$ cat config.mk
export PLATFORM = asap7
export DESIGN_NAME = dmem_arbiter
export DESIGN_NICKNAME = d
export VERILOG_FILES = /design/src/rtl/dmem_arbiter.sv
export SDC_FILE = /design/constraint.sdc
export NUM_CORES = 1
export LEC_CHECK = 0
export BUFFER_PORTS_ARGS = -buffer_cell BUFx2_ASAP7_75t_R
export CORE_MARGIN = 1.2
export CORE_UTILIZATION = 50
export CORNER = BC
export DETAILED_ROUTE_END_ITERATION = 7
export HOLD_SLACK_MARGIN = 6.0
export PLACE_DENSITY = 0.81
export RECOVER_POWER = 50
export SLEW_MARGIN = 25
export SYNTH_ARGS = -nofsm -noshare
export SYNTH_HDL_FRONTEND = slang
export SYNTH_SLANG_ARGS = --single-unit
export TNS_END_PERCENT = 10
$ cat constraint.sdc
# times in ps, capacitances in fF
create_clock -name CLOCK_50 -period 420 [get_ports CLOCK_50]
set_clock_uncertainty 5 [all_clocks]
set_input_delay 84 -clock CLOCK_50 [delete_from_list [all_inputs] [get_ports CLOCK_50]]
set_output_delay 84 -clock CLOCK_50 [all_outputs]
set_load 0.5 [all_outputs]
$ cat src/rtl/dmem_arbiter.sv
// Round-robin arbiter sharing one byte-wide synchronous RAM between two word requesters.
// Each granted word is moved as four byte beats, most-significant byte at the lowest address.
module dmem_arbiter #(
  parameter int ADDR_WIDTH = 16
) (
  input  logic                  CLOCK_50,
  input  logic                  reset,
  input  logic                  req0,
  input  logic                  req1,
  input  logic                  we0,
  input  logic                  we1,
  input  logic [ADDR_WIDTH-1:0] addr0,
  input  logic [ADDR_WIDTH-1:0] addr1,
  input  logic [31:0]           wdata0,
  input  logic [31:0]           wdata1,
  output logic                  gnt0,
  output logic                  gnt1,
  output logic                  done0,
  output logic                  done1,
  output logic [31:0]           rdata0,
  output logic [31:0]           rdata1,
  output logic                  busy,
  output logic                  mem_en,
  output logic                  mem_we,
  output logic [ADDR_WIDTH-1:0] mem_addr,
  output logic [7:0]            mem_wdata,
  input  logic [7:0]            mem_rdata
);

  typedef enum logic [1:0] {IDLE, ACC, TAIL} state_t;

  state_t                state, state_next;
  logic [1:0]            beat, beat_next;
  logic                  grant_go;
  logic                  grant_id;
  logic                  last_q;
  logic                  port_q;
  logic                  we_q;
  logic [ADDR_WIDTH-1:0] addr_q;
  logic [31:0]           wdata_q;
  logic [23:0]           asm_q;

  always_ff @(posedge CLOCK_50 or posedge reset) begin
    if (reset) begin
      state <= IDLE;
      beat  <= 2'd0;
    end else begin
      state <= state_next;
      beat  <= beat_next;
    end
  end

  // Memory strobes are decoded from the latched transaction only, never from live requester inputs.
  always_comb begin
    state_next = state;
    beat_next  = beat;
    grant_go   = 1'b0;
    grant_id   = 1'b0;
    mem_en     = 1'b0;
    mem_we     = 1'b0;
    mem_addr   = '0;
    mem_wdata  = 8'h00;
    case (state)
      IDLE: begin
        if (req0 || req1) begin
          grant_go   = 1'b1;
          grant_id   = (req0 && req1) ? ~last_q : req1;
          state_next = ACC;
          beat_next  = 2'd0;
        end
      end
      ACC: begin
        mem_en   = 1'b1;
        mem_we   = we_q;
        mem_addr = addr_q + {{(ADDR_WIDTH-2){1'b0}}, beat};
        case (beat)
          2'd0:    mem_wdata = wdata_q[31:24];
          2'd1:    mem_wdata = wdata_q[23:16];
          2'd2:    mem_wdata = wdata_q[15:8];
          default: mem_wdata = wdata_q[7:0];
        endcase
        if (beat == 2'd3) begin
          state_next = TAIL;
        end else begin
          beat_next = beat + 2'd1;
        end
      end
      TAIL: begin
        state_next = IDLE;
      end
      default: begin
        state_next = IDLE;
        beat_next  = 2'd0;
      end
    endcase
  end

  // Read bytes arrive one cycle behind their beat; the last byte lands during TAIL and is
  // merged straight into the port register so rdata only changes when the read completes.
  always_ff @(posedge CLOCK_50 or posedge reset) begin
    if (reset) begin
      gnt0    <= 1'b0;
      gnt1    <= 1'b0;
      done0   <= 1'b0;
      done1   <= 1'b0;
      busy    <= 1'b0;
      last_q  <= 1'b1;
      port_q  <= 1'b0;
      we_q    <= 1'b0;
      addr_q  <= '0;
      wdata_q <= 32'h0;
      asm_q   <= 24'h0;
      rdata0  <= 32'h0;
      rdata1  <= 32'h0;
    end else begin
      gnt0  <= 1'b0;
      gnt1  <= 1'b0;
      done0 <= 1'b0;
      done1 <= 1'b0;
      busy  <= (state_next != IDLE);
      if (grant_go) begin
        port_q  <= grant_id;
        last_q  <= grant_id;
        we_q    <= grant_id ? we1 : we0;
        addr_q  <= grant_id ? addr1 : addr0;
        wdata_q <= grant_id ? wdata1 : wdata0;
        gnt0    <= ~grant_id;
        gnt1    <= grant_id;
      end
      if (state == ACC && !we_q) begin
        case (beat)
          2'd1:    asm_q[23:16] <= mem_rdata;
          2'd2:    asm_q[15:8]  <= mem_rdata;
          2'd3:    asm_q[7:0]   <= mem_rdata;
          default: asm_q        <= asm_q;
        endcase
      end
      if (state == TAIL) begin
        done0 <= ~port_q;
        done1 <= port_q;
        if (!we_q) begin
          if (port_q) begin
            rdata1 <= {asm_q, mem_rdata};
          end else begin
            rdata0 <= {asm_q, mem_rdata};
          end
        end
      end
    end
  end

endmodule

==> results.json, run 1 <==
{
  "outcome": "finished with violations",
  "violations": "capacitance limit, slew limit",
  "cts_tree": "built",
  "reg2reg_from": "state[1]",
  "final-setup-viol-count": 0,
  "gp_routability_congestion": 0.5556,
  "path_class": "reg -> out",
  "drv_cap": 1,
  "die_y_um": 17.14,
  "max_clock_freq_mhz": 2465,
  "finalCritPeriodShare_pct": 96.59,
  "cp.arrival_ps": 317,
  "hpwl_um": 1720,
  "yosysWarnings": 1,
  "path_cells": "INVx1, NAND2x2, INVx1, OA211x2, BUFx2",
  "p_per_area_nw_per_um2": 21320,
  "gr-usage-all-layers_pct": 9.717,
  "setup_slack_ps": 14.34,
  "power_frac_seq_pct": 38.2,
  "wl_m3_um": 1102,
  "min_to": "gnt0",
  "start_util_pct": 50.69,
  "worstPathMaxFanout": 17,
  "gr-total-overflow": 0,
  "area_delta_synth_final_pct": 23.76,
  "drt-initial-drc-count": 162,
  "pwr-share-comb_pct": 45.0,
  "internal_power_mw": 1.886,
  "irDropWorstVdd_v": 0.005091,
  "yosysTopAreaCell": "DFFASRHQNx1",
  "synth_area_um2": 108.6,
  "worst_pin_slew_ps": 403.3,
  "dp_slack_ps": 82.54,
  "final-max-slew-violation-count": 61,
  "p_sw_uw": 978.2,
  "die_area_um2": 293.6,
  "viasPerCell": 6.720,
  "n_antenna_cell": 0,
  "grt_max_degree": 90,
  "clockBufferDepth": 2,
  "avgSynthCellArea_um2": 0.1504,
  "cp.required_ps": 331,
  "cts_hold_buf": 0,
  "dr_wl_m4_um": 297,
  "ios": 205,
  "ys_seq_elements": 148,
  "max_stage_delay_ps": 63,
  "cts_resized": 0,
  "final_antenna_net_count": 0,
  "crit_path_frequent_cell": "INVx1",
  "p_leak_nw": 62.50,
  "dr.pass1.iters": 4,
  "synth_top_area_share_pct": 51.68,
  "seq_area_frac_synth_pct": 51.68,
  "clk_pin_slew_ps": 11,
  "grt_pass1_vias": 7315,
  "clock_latency_ps": 62,
  "hold_viol_final": 0,
  "ys_top_cells_by_area": "DFFASRHQNx1, OA21x2, NAND2x1, OA22x2, AO21x1",
  "num_vias": 7869,
  "synth_cell_types": 33,
  "cp-end-kind": "primary output",
  "ctsHtreeMaxLevel": 4,
  "relSlewSlack_pct": -26.03,
  "netSwitchingFraction_pct": 34.15,
  "final_cell_mix": "BUFx2, DFFASRHQNx1, TIEHIx1",
  "cts_inserted_buffers": 17,
  "reg2reg_depth": 3,
  "ff2ff_setup_slack_ps": 127,
  "fp-row-count": 54,
  "cts_setup_buffers": 0,
  "rsz0062_at_grt": "false",
  "power.share.clock_pct": 16.8,
  "hold_path_class": "in -> reg",
  "min_period_ps": 405.7,
  "syn_inst": 722,
  "portBuffers": 204,
  "routed_wirelength_um": 2357,
  "finalSetupTns_ps": 0,
  "drt-m2-wl_um": 852,
  "regToRegEndpoint": "rdata1[6]",
  "worstHoldStart": "req1",
  "wl_per_cell_um": 2.013,
  "startpoint_type": "flip-flop",
  "cts_sinks": 148,
  "holdPathStages": 2,
  "die_w_um": 17.14,
  "final_common_cell": "BUFx2",
  "drive_gt1_share_pct": 42.52,
  "core-area_um2": 214.2,
  "fin_nets": 1162,
  "clockRootBuffer": "BUFx4",
  "cpMaxStageDelayCell": "DFFASRHQNx1",
  "drc": 0,
  "grt_pass1_wl_um": 3754
}
[cell type report]
type                       count  area (um^2)
inverter                      88        3.849
clock buffer                  20        3.747
tap                          108        3.149
sequential                   148        56.10
timing repair buffer         212        15.64
tie                          148        6.474
fill                        1130        79.80
clock inverter                11       0.9331
multi-input combinational    436        44.45
[metal layers]
metal	GRT usage, %	part of all wire [%]	vias up
M1	-	-	2899
M2	22.08	36	4296
M3	18.44	47	557
M4	4.237	13	115
M5	3.144	4.2	2
M6	0.1887	0.21	0
M7	0	0	-
[power groups by stage]
stage / clock, mW / sequential, mW / combinational, mW
after floorplan: 0 / 1.08 / 1.01
after global placement: 0 / 1.10 / 1.27
after detailed placement: 0 / 1.11 / 1.28
after CTS: 0.483 / 1.10 / 1.29
after global routing: 0.500 / 1.11 / 1.35
final: 0.481 / 1.10 / 1.29
[metrics by stage]
step	power [mW]	instance area, um^2	hold WS, ps	utilization (%)	cells
2_1_floorplan	2.088	115.0	41.40	-	869
3_3_place_gp	2.376	129.8	42.75	60.62	1140
3_5_place_dp	2.389	129.8	42.84	60.62	1140
4_1_cts	2.868	134.5	25.72	62.81	1171
5_1_grt	2.965	134.4	25.14	62.74	1171
6_report	2.865	134.4	26.53	62.74	1171
[how the worst max path moves through the flow]
stage,end,startpoint,slack [ps],cells after the start
6_report,mem_addr[11],state[0],14,5
4_1_cts,mem_addr[11],state[0],17,5
5_1_grt,mem_addr[11],state[0],5,5
3_5_place_dp,mem_addr[11],state[0],83,5
3_3_place_gp,mem_addr[11],state[0],90,5
2_1_floorplan,mem_addr[11],beat[0],111,8
[registers in the layout (all words and copies together), names as in the netlist]
name / flops
port_q: 1
state: 2
rdata0: 32
beat: 2
wdata_q: 32
we_q: 1
gnt1: 1
rdata1: 32
busy: 1
done0: 1
asm_q: 24
addr_q: 16
done1: 1
last_q: 1
gnt0: 1
[Yosys cell counts, drive strengths merged]
cell / number
TIEHI: 1
OA22: 40
XOR2: 4
AO22: 9
AO32: 1
OR2: 31
NOR2: 46
NAND2: 84
AOI211: 1
OR4: 5
XNOR2: 1
AND3: 12
AND4: 2
OR5: 4
OA21: 103
DFFASRHQN: 148
OR3: 6
BUF: 49
OAI21: 9
FA: 1
OA211: 11
AOI21: 2
NOR3: 1
INV: 88
AO222: 5
AO21: 49
AND2: 9
[worst max-delay path: cells and delay by family, from the launching register on]
family | cells | cell delay, ps
AO/OA/AOI/OAI | 1 | 49
buffers and inverters | 3 | 104
flip-flops | 1 | 63
AND/OR/NAND/NOR | 1 | 35
[cell families after synthesis]
kind of cell	count (synthesis)	synth area share, %
DFF	148	51.68
and+or+nand+nor	200	16.45
adders and majority gates	1	0.1880
buffers and inverters	137	7.373
other	1	0.04029
AOI/OAI and AO/OA	230	23.53
xor gates and xnor gates	5	0.7387
No activity file was read; power rests on OpenSTA's default activity.
==> inputs of run 2 (changes only) <==
- ABC_AREA: default -> 1
==> results.json, run 2 <==
{
  "finalInstanceArea_um2": 139.4,
  "viasPerCell": 6.525,
  "m4_usage_pct": 4.577,
  "cp_num_buf_inv": 4,
  "portBuffers": 204,
  "whs_ps": 26.36,
  "final_antenna_net_count": 0,
  "worst_pin_slew_ps": 462.7,
  "fin_nets": 1196,
  "finalCritPeriodShare_pct": 92.02,
  "cp-end-kind": "primary output",
  "ctsHtreeMaxLevel": 4,
  "start_util_pct": 51.56,
  "drc": 0,
  "ys_seq_elements": 148,
  "synth_area_um2": 111.6,
  "max_stage_delay_ps": 51,
  "grt_pass1_vias": 7190,
  "finalSetupTns_ps": 0,
  "use_m2_pct": 22.37,
  "busiest_layer": "M2",
  "core-area_um2": 216.5,
  "synth-xor-area-share_pct": 0,
  "gp_routability_congestion": 0.5839,
  "p_per_area_nw_per_um2": 20590,
  "synth_cell_types": 27,
  "drv_cap": 1,
  "yosysTopAreaCell": "DFFASRHQNx1",
  "hpwl_um": 1813,
  "yosysMostFrequentCell": "DFFASRHQNx1",
  "clk_pin_slew_ps": 15,
  "cpMaxStageDelayCell": "DFFASRHQNx1",
  "cts_setup_buffers": 0,
  "cp.required_ps": 331,
  "cts_sinks": 148,
  "drive_gt1_share_pct": 26.32,
  "wl_per_cell_um": 1.993,
  "routed_wirelength_um": 2403,
  "cts_tree": "built",
  "clockRootBuffer": "BUFx4",
  "cts_inserted_buffers": 17,
  "final_common_cell": "BUFx2",
  "final-setup-viol-count": 0,
  "max_clock_freq_mhz": 2587,
  "drt-initial-drc-count": 185,
  "hold_path_class": "in -> reg",
  "path_class": "reg -> out",
  "reg_top3": "rdata0 (32), rdata1 (32), wdata_q (32)",
  "area_delta_synth_final_pct": 24.89,
  "irDropWorstVdd_v": 0.006140,
  "hold_viol_final": 0,
  "outcome": "finished with violations",
  "fp-row-count": 54,
  "dr.pass1.iters": 4,
  "syn_inst": 747,
  "violations": "capacitance limit, slew limit",
  "synth_compound_area_share_pct": 23.12,
  "dp_slack_ps": 101.5,
  "setup_slack_ps": 33.52,
  "num_vias": 7869,
  "cts_resized": 0,
  "ios": 205,
  "die_y_um": 17.34,
  "die_w_um": 17.34,
  "synth_comb_area_leader": "compound AO/OA/AOI/OAI gates",
  "path_cells": "INVx1, NOR2x1, BUFx2, INVx1, NOR2x1, OAI21x1, OAI21x1, BUFx2",
  "synth_top_area_share_pct": 50.25,
  "final_cell_mix": "BUFx2, DFFASRHQNx1, TIEHIx1",
  "die_area_um2": 300.7,
  "yosysWarnings": 1,
  "rsz0062_at_grt": "false",
  "ys_top_cells_by_area": "DFFASRHQNx1, NOR2x1, OAI22x1, OAI21x1, AO21x1",
  "crit_family": "buffers and inverters",
  "cp.arrival_ps": 297,
  "postPlaceCellArea_um2": 133.2,
  "min_period_ps": 386.5,
  "async_flop_share_pct": 100.0,
  "p_leak_nw": 60.04,
  "seq_area_frac_synth_pct": 50.25,
  "startpoint_type": "flip-flop",
  "gr-usage-all-layers_pct": 9.781,
  "grt_pass1_wl_um": 3767,
  "nFillCells": 1123,
  "relSlewSlack_pct": -44.59,
  "n_antenna_cell": 0,
  "final-max-slew-violation-count": 73,
  "m3_usage_pct": 18.81,
  "avgSynthCellArea_um2": 0.1494,
  "clockBufferDepth": 2,
  "yosys.area_share.adder_pct": 0.1828,
  "worstPathMaxFanout": 22,
  "grt_max_degree": 73,
  "yosys-top-cells-count": "DFFASRHQNx1, NOR2x1, INVx1",
  "ys.flop_type": "DFFASRHQNx1",
  "clock_latency_ps": 63,
  "synth-simple-area-share_pct": 18.45,
  "gr-total-overflow": 0,
  "cts_hold_buf": 0
}
## run 2: changes by cell type after synthesis, sizes merged, moves of 11 or more
cell / previous run / this run
NOR2: 46 / 134
OA21: 103 / 28
OAI22: 0 / 60
OAI21: 9 / 65
OA22: 40 / 0
NAND2: 84 / 50
OR2: 31 / 2
AO21: 49 / 69
INV: 88 / 107
OA211: 11 / 0
## run 2: cell families (layout without fill, tap and decap cells)
| group | after synthesis | count (layout) |
|---|---|---|
| simple gates | 219 | 219 |
| buf+inv | 151 | 355 |
| compound gates | 227 | 227 |
| other cells | 1 | 148 |
| flops | 148 | 148 |
| fa+ha+maj | 1 | 1 |
## run 2: worst paths after layout
path / slack [ps] / cells past startpoint / endpoint / startpoint
worst max-delay path: 34 / 8 / mem_wdata[2] / state[1]
worst min-delay path: 26 / 3 / wdata_q[0] / wdata1[0]
worst max register to register: 124 / 3 / rdata1[1] / we_q
worst min register to register: 35 / 1 / wdata_q[18] / wdata_q[18]
max in group asynchronous: 116 / 3 / wdata_q[12] / reset
min in group asynchronous: 122 / 2 / rdata0[9] / reset
## run 2: cell type report
cell class	instances	area (um^2)	share of cell area, %
Clock buffer	18	3.601	2.583
Clock inverter	14	2.945	2.112
Inverter	107	4.753	3.409
Multi-Input combinational cell	447	46.15	33.10
Sequential cell	148	56.10	40.24
Tap cell	108	3.149	2.259
Tie cell	148	6.474	4.643
Timing Repair Buffer	216	16.26	11.66
## run 2: per-stage QoR
step / total power [mW] / utilization [%] / cells
finish: 2.870 / 64.40 / 1206
global route: 2.979 / 64.40 / 1206
CTS: 2.896 / 64.54 / 1204
detailed placement: 2.374 / 61.52 / 1172
global placement: 2.357 / 61.52 / 1172
floorplan: 2.069 / - / 894
## run 2: tightest hold or removal path: stages
cell     delay [ps]
BUFx2            11
NOR2x1            7
OAI22x1           6
## run 2: per-layer routing
layer  part of all wire, %  routed length (um)
M7                       0                   0
M6                       0                   0
M4                      13                 316
M3                      48                1145
M2                      35                 842
M5                     4.1                  99
## run 2: where the power goes
group,switching [mW],internal (mW),leakage [nW]
clock network,0.254,0.269,4.72
registers,0.229,0.883,16.8
logic,0.651,0.584,38.5
total,1.13,1.74,60.0
==> inputs of run 3 (changes only) <==
- BUFFER_PORTS_ARGS: -buffer_cell BUFx2_ASAP7_75t_R -> -buffer_cell BUFx4_ASAP7_75t_R
==> results.json, run 3 (synthesis results as in run 2) <==
{
  "cts_setup_buffers": 0,
  "ios": 205,
  "placed_cells": 1173,
  "cp.arrival_ps": 297,
  "ff2ff_setup_slack_ps": 118,
  "fin_nets": 1197,
  "gp_routability_congestion": 0.5701,
  "max_clock_freq_mhz": 2587,
  "outcome": "finished with violations",
  "fin_util_pct": 66.99,
  "drc": 0,
  "irDropWorstVdd_v": 0.007379,
  "cts_resized": 0,
  "path_class": "reg -> out",
  "setup_slack_ps": 33.51,
  "final-setup-viol-count": 0,
  "start_util_pct": 51.56,
  "n_antenna_cell": 0,
  "grt_pass1_vias": 7335,
  "die_y_um": 17.34,
  "m3_usage_pct": 18.15,
  "ctsHtreeMaxLevel": 4,
  "clockBufferDepth": 2,
  "hold_viol_final": 0,
  "grt_pass1_wl_um": 3777,
  "m4_usage_pct": 5.185,
  "viasPerCell": 6.624,
  "violations": "capacitance limit, slew limit",
  "drv_cap": 1,
  "grt_max_degree": 68,
  "clk_pin_slew_ps": 14,
  "finalCritPeriodShare_pct": 92.02,
  "gr-usage-all-layers_pct": 9.713,
  "finalSetupTns_ps": 0,
  "hold_path_class": "in -> reg",
  "final_cells": 1207,
  "area_delta_synth_final_pct": 29.92,
  "final_common_cell": "BUFx4",
  "p_leak_nw": 66.87,
  "clockRootBuffer": "BUFx4",
  "dp_slack_ps": 97.04,
  "use_m2_pct": 21.80,
  "final_antenna_net_count": 0,
  "hpwl_um": 1818,
  "p_total_mw": 3.012,
  "clock_latency_ps": 62,
  "dr.pass1.iters": 4,
  "cp.required_ps": 331,
  "cts_inserted_buffers": 17,
  "final_cell_mix": "BUFx4, DFFASRHQNx1, TIEHIx1",
  "die_area_um2": 300.7,
  "rsz0062_at_grt": "false",
  "die_w_um": 17.34,
  "cts_tree": "built",
  "p_per_area_nw_per_um2": 20760,
  "routed_wirelength_um": 2369,
  "num_vias": 7995,
  "final-max-slew-violation-count": 68,
  "busiest_layer": "M2",
  "core-area_um2": 216.5,
  "gr-total-overflow": 0,
  "worst_pin_slew_ps": 409.6,
  "min_period_ps": 386.5,
  "cp-end-kind": "primary output",
  "wl_per_cell_um": 1.963,
  "relSlewSlack_pct": -27.99,
  "worstPathMaxFanout": 9,
  "drive_gt1_share_pct": 26.48,
  "cts_hold_buf": 0,
  "cts_sinks": 148,
  "portBuffers": 204,
  "drt-initial-drc-count": 134,
  "startpoint_type": "flip-flop",
  "fp-row-count": 54,
  "reg_top3": "rdata0 (32), rdata1 (32), wdata_q (32)"
}
[run 3: where the power goes]
| part | switching (mW) | internal [mW] | total (mW) |
|---|---|---|---|
| Sequential | 0.228 | 0.883 | 1.11 |
| Combinational | 0.653 | 0.708 | 1.36 |
| Clock | 0.230 | 0.309 | 0.539 |
| Total | 1.11 | 1.90 | 3.01 |
[run 3: worst max-delay path: stages (launching register included)]
cell and delay [ps]:
DFFASRHQNx1 80, FAx1 34, NAND2x2 26, NOR2x2 22, NAND3x1 26, AND2x2 19, NOR2x1 8, BUFx4 18
[run 3: cell type report]
| type | instances | area (um^2) |
|---|---|---|
| fillers | 1121 | 71.47 |
| flip-flops and latches | 148 | 56.10 |
| multi-input cells | 447 | 46.20 |
| repair buffers | 217 | 22.35 |
| tie cells | 148 | 6.474 |
| inverters | 107 | 4.753 |
| clock buffers | 22 | 4.374 |
| well taps | 108 | 3.149 |
| clock inverters | 10 | 1.633 |
[run 3: metrics by stage]
stage	area, um^2	hold WS [ps]
2_1_floorplan	118.1	32.88
6_report	145.0	33.52
4_1_cts	145.3	32.41
3_3_place_gp	139.3	34.05
5_1_grt	145.0	30.54
3_5_place_dp	139.3	34.17
[run 3: metal layers]
metal / wire length, um / up-vias
M7: 0 / -
M6: 0 / 0
M5: 105 / 2
M4: 323 / 116
M3: 1101 / 544
M2: 838 / 4384
M1: - / 2949
[run 3: worst paths after layout]
check,from,cells after the start,to
worst max-delay path,beat[1],7,mem_addr[11]
worst min-delay path,wdata1[30],3,wdata_q[30]
worst max register to register,we_q,4,rdata1[29]
worst min register to register,addr_q[13],1,addr_q[13]
max in group asynchronous,reset,3,wdata_q[4]
min in group asynchronous,reset,2,rdata0[9]
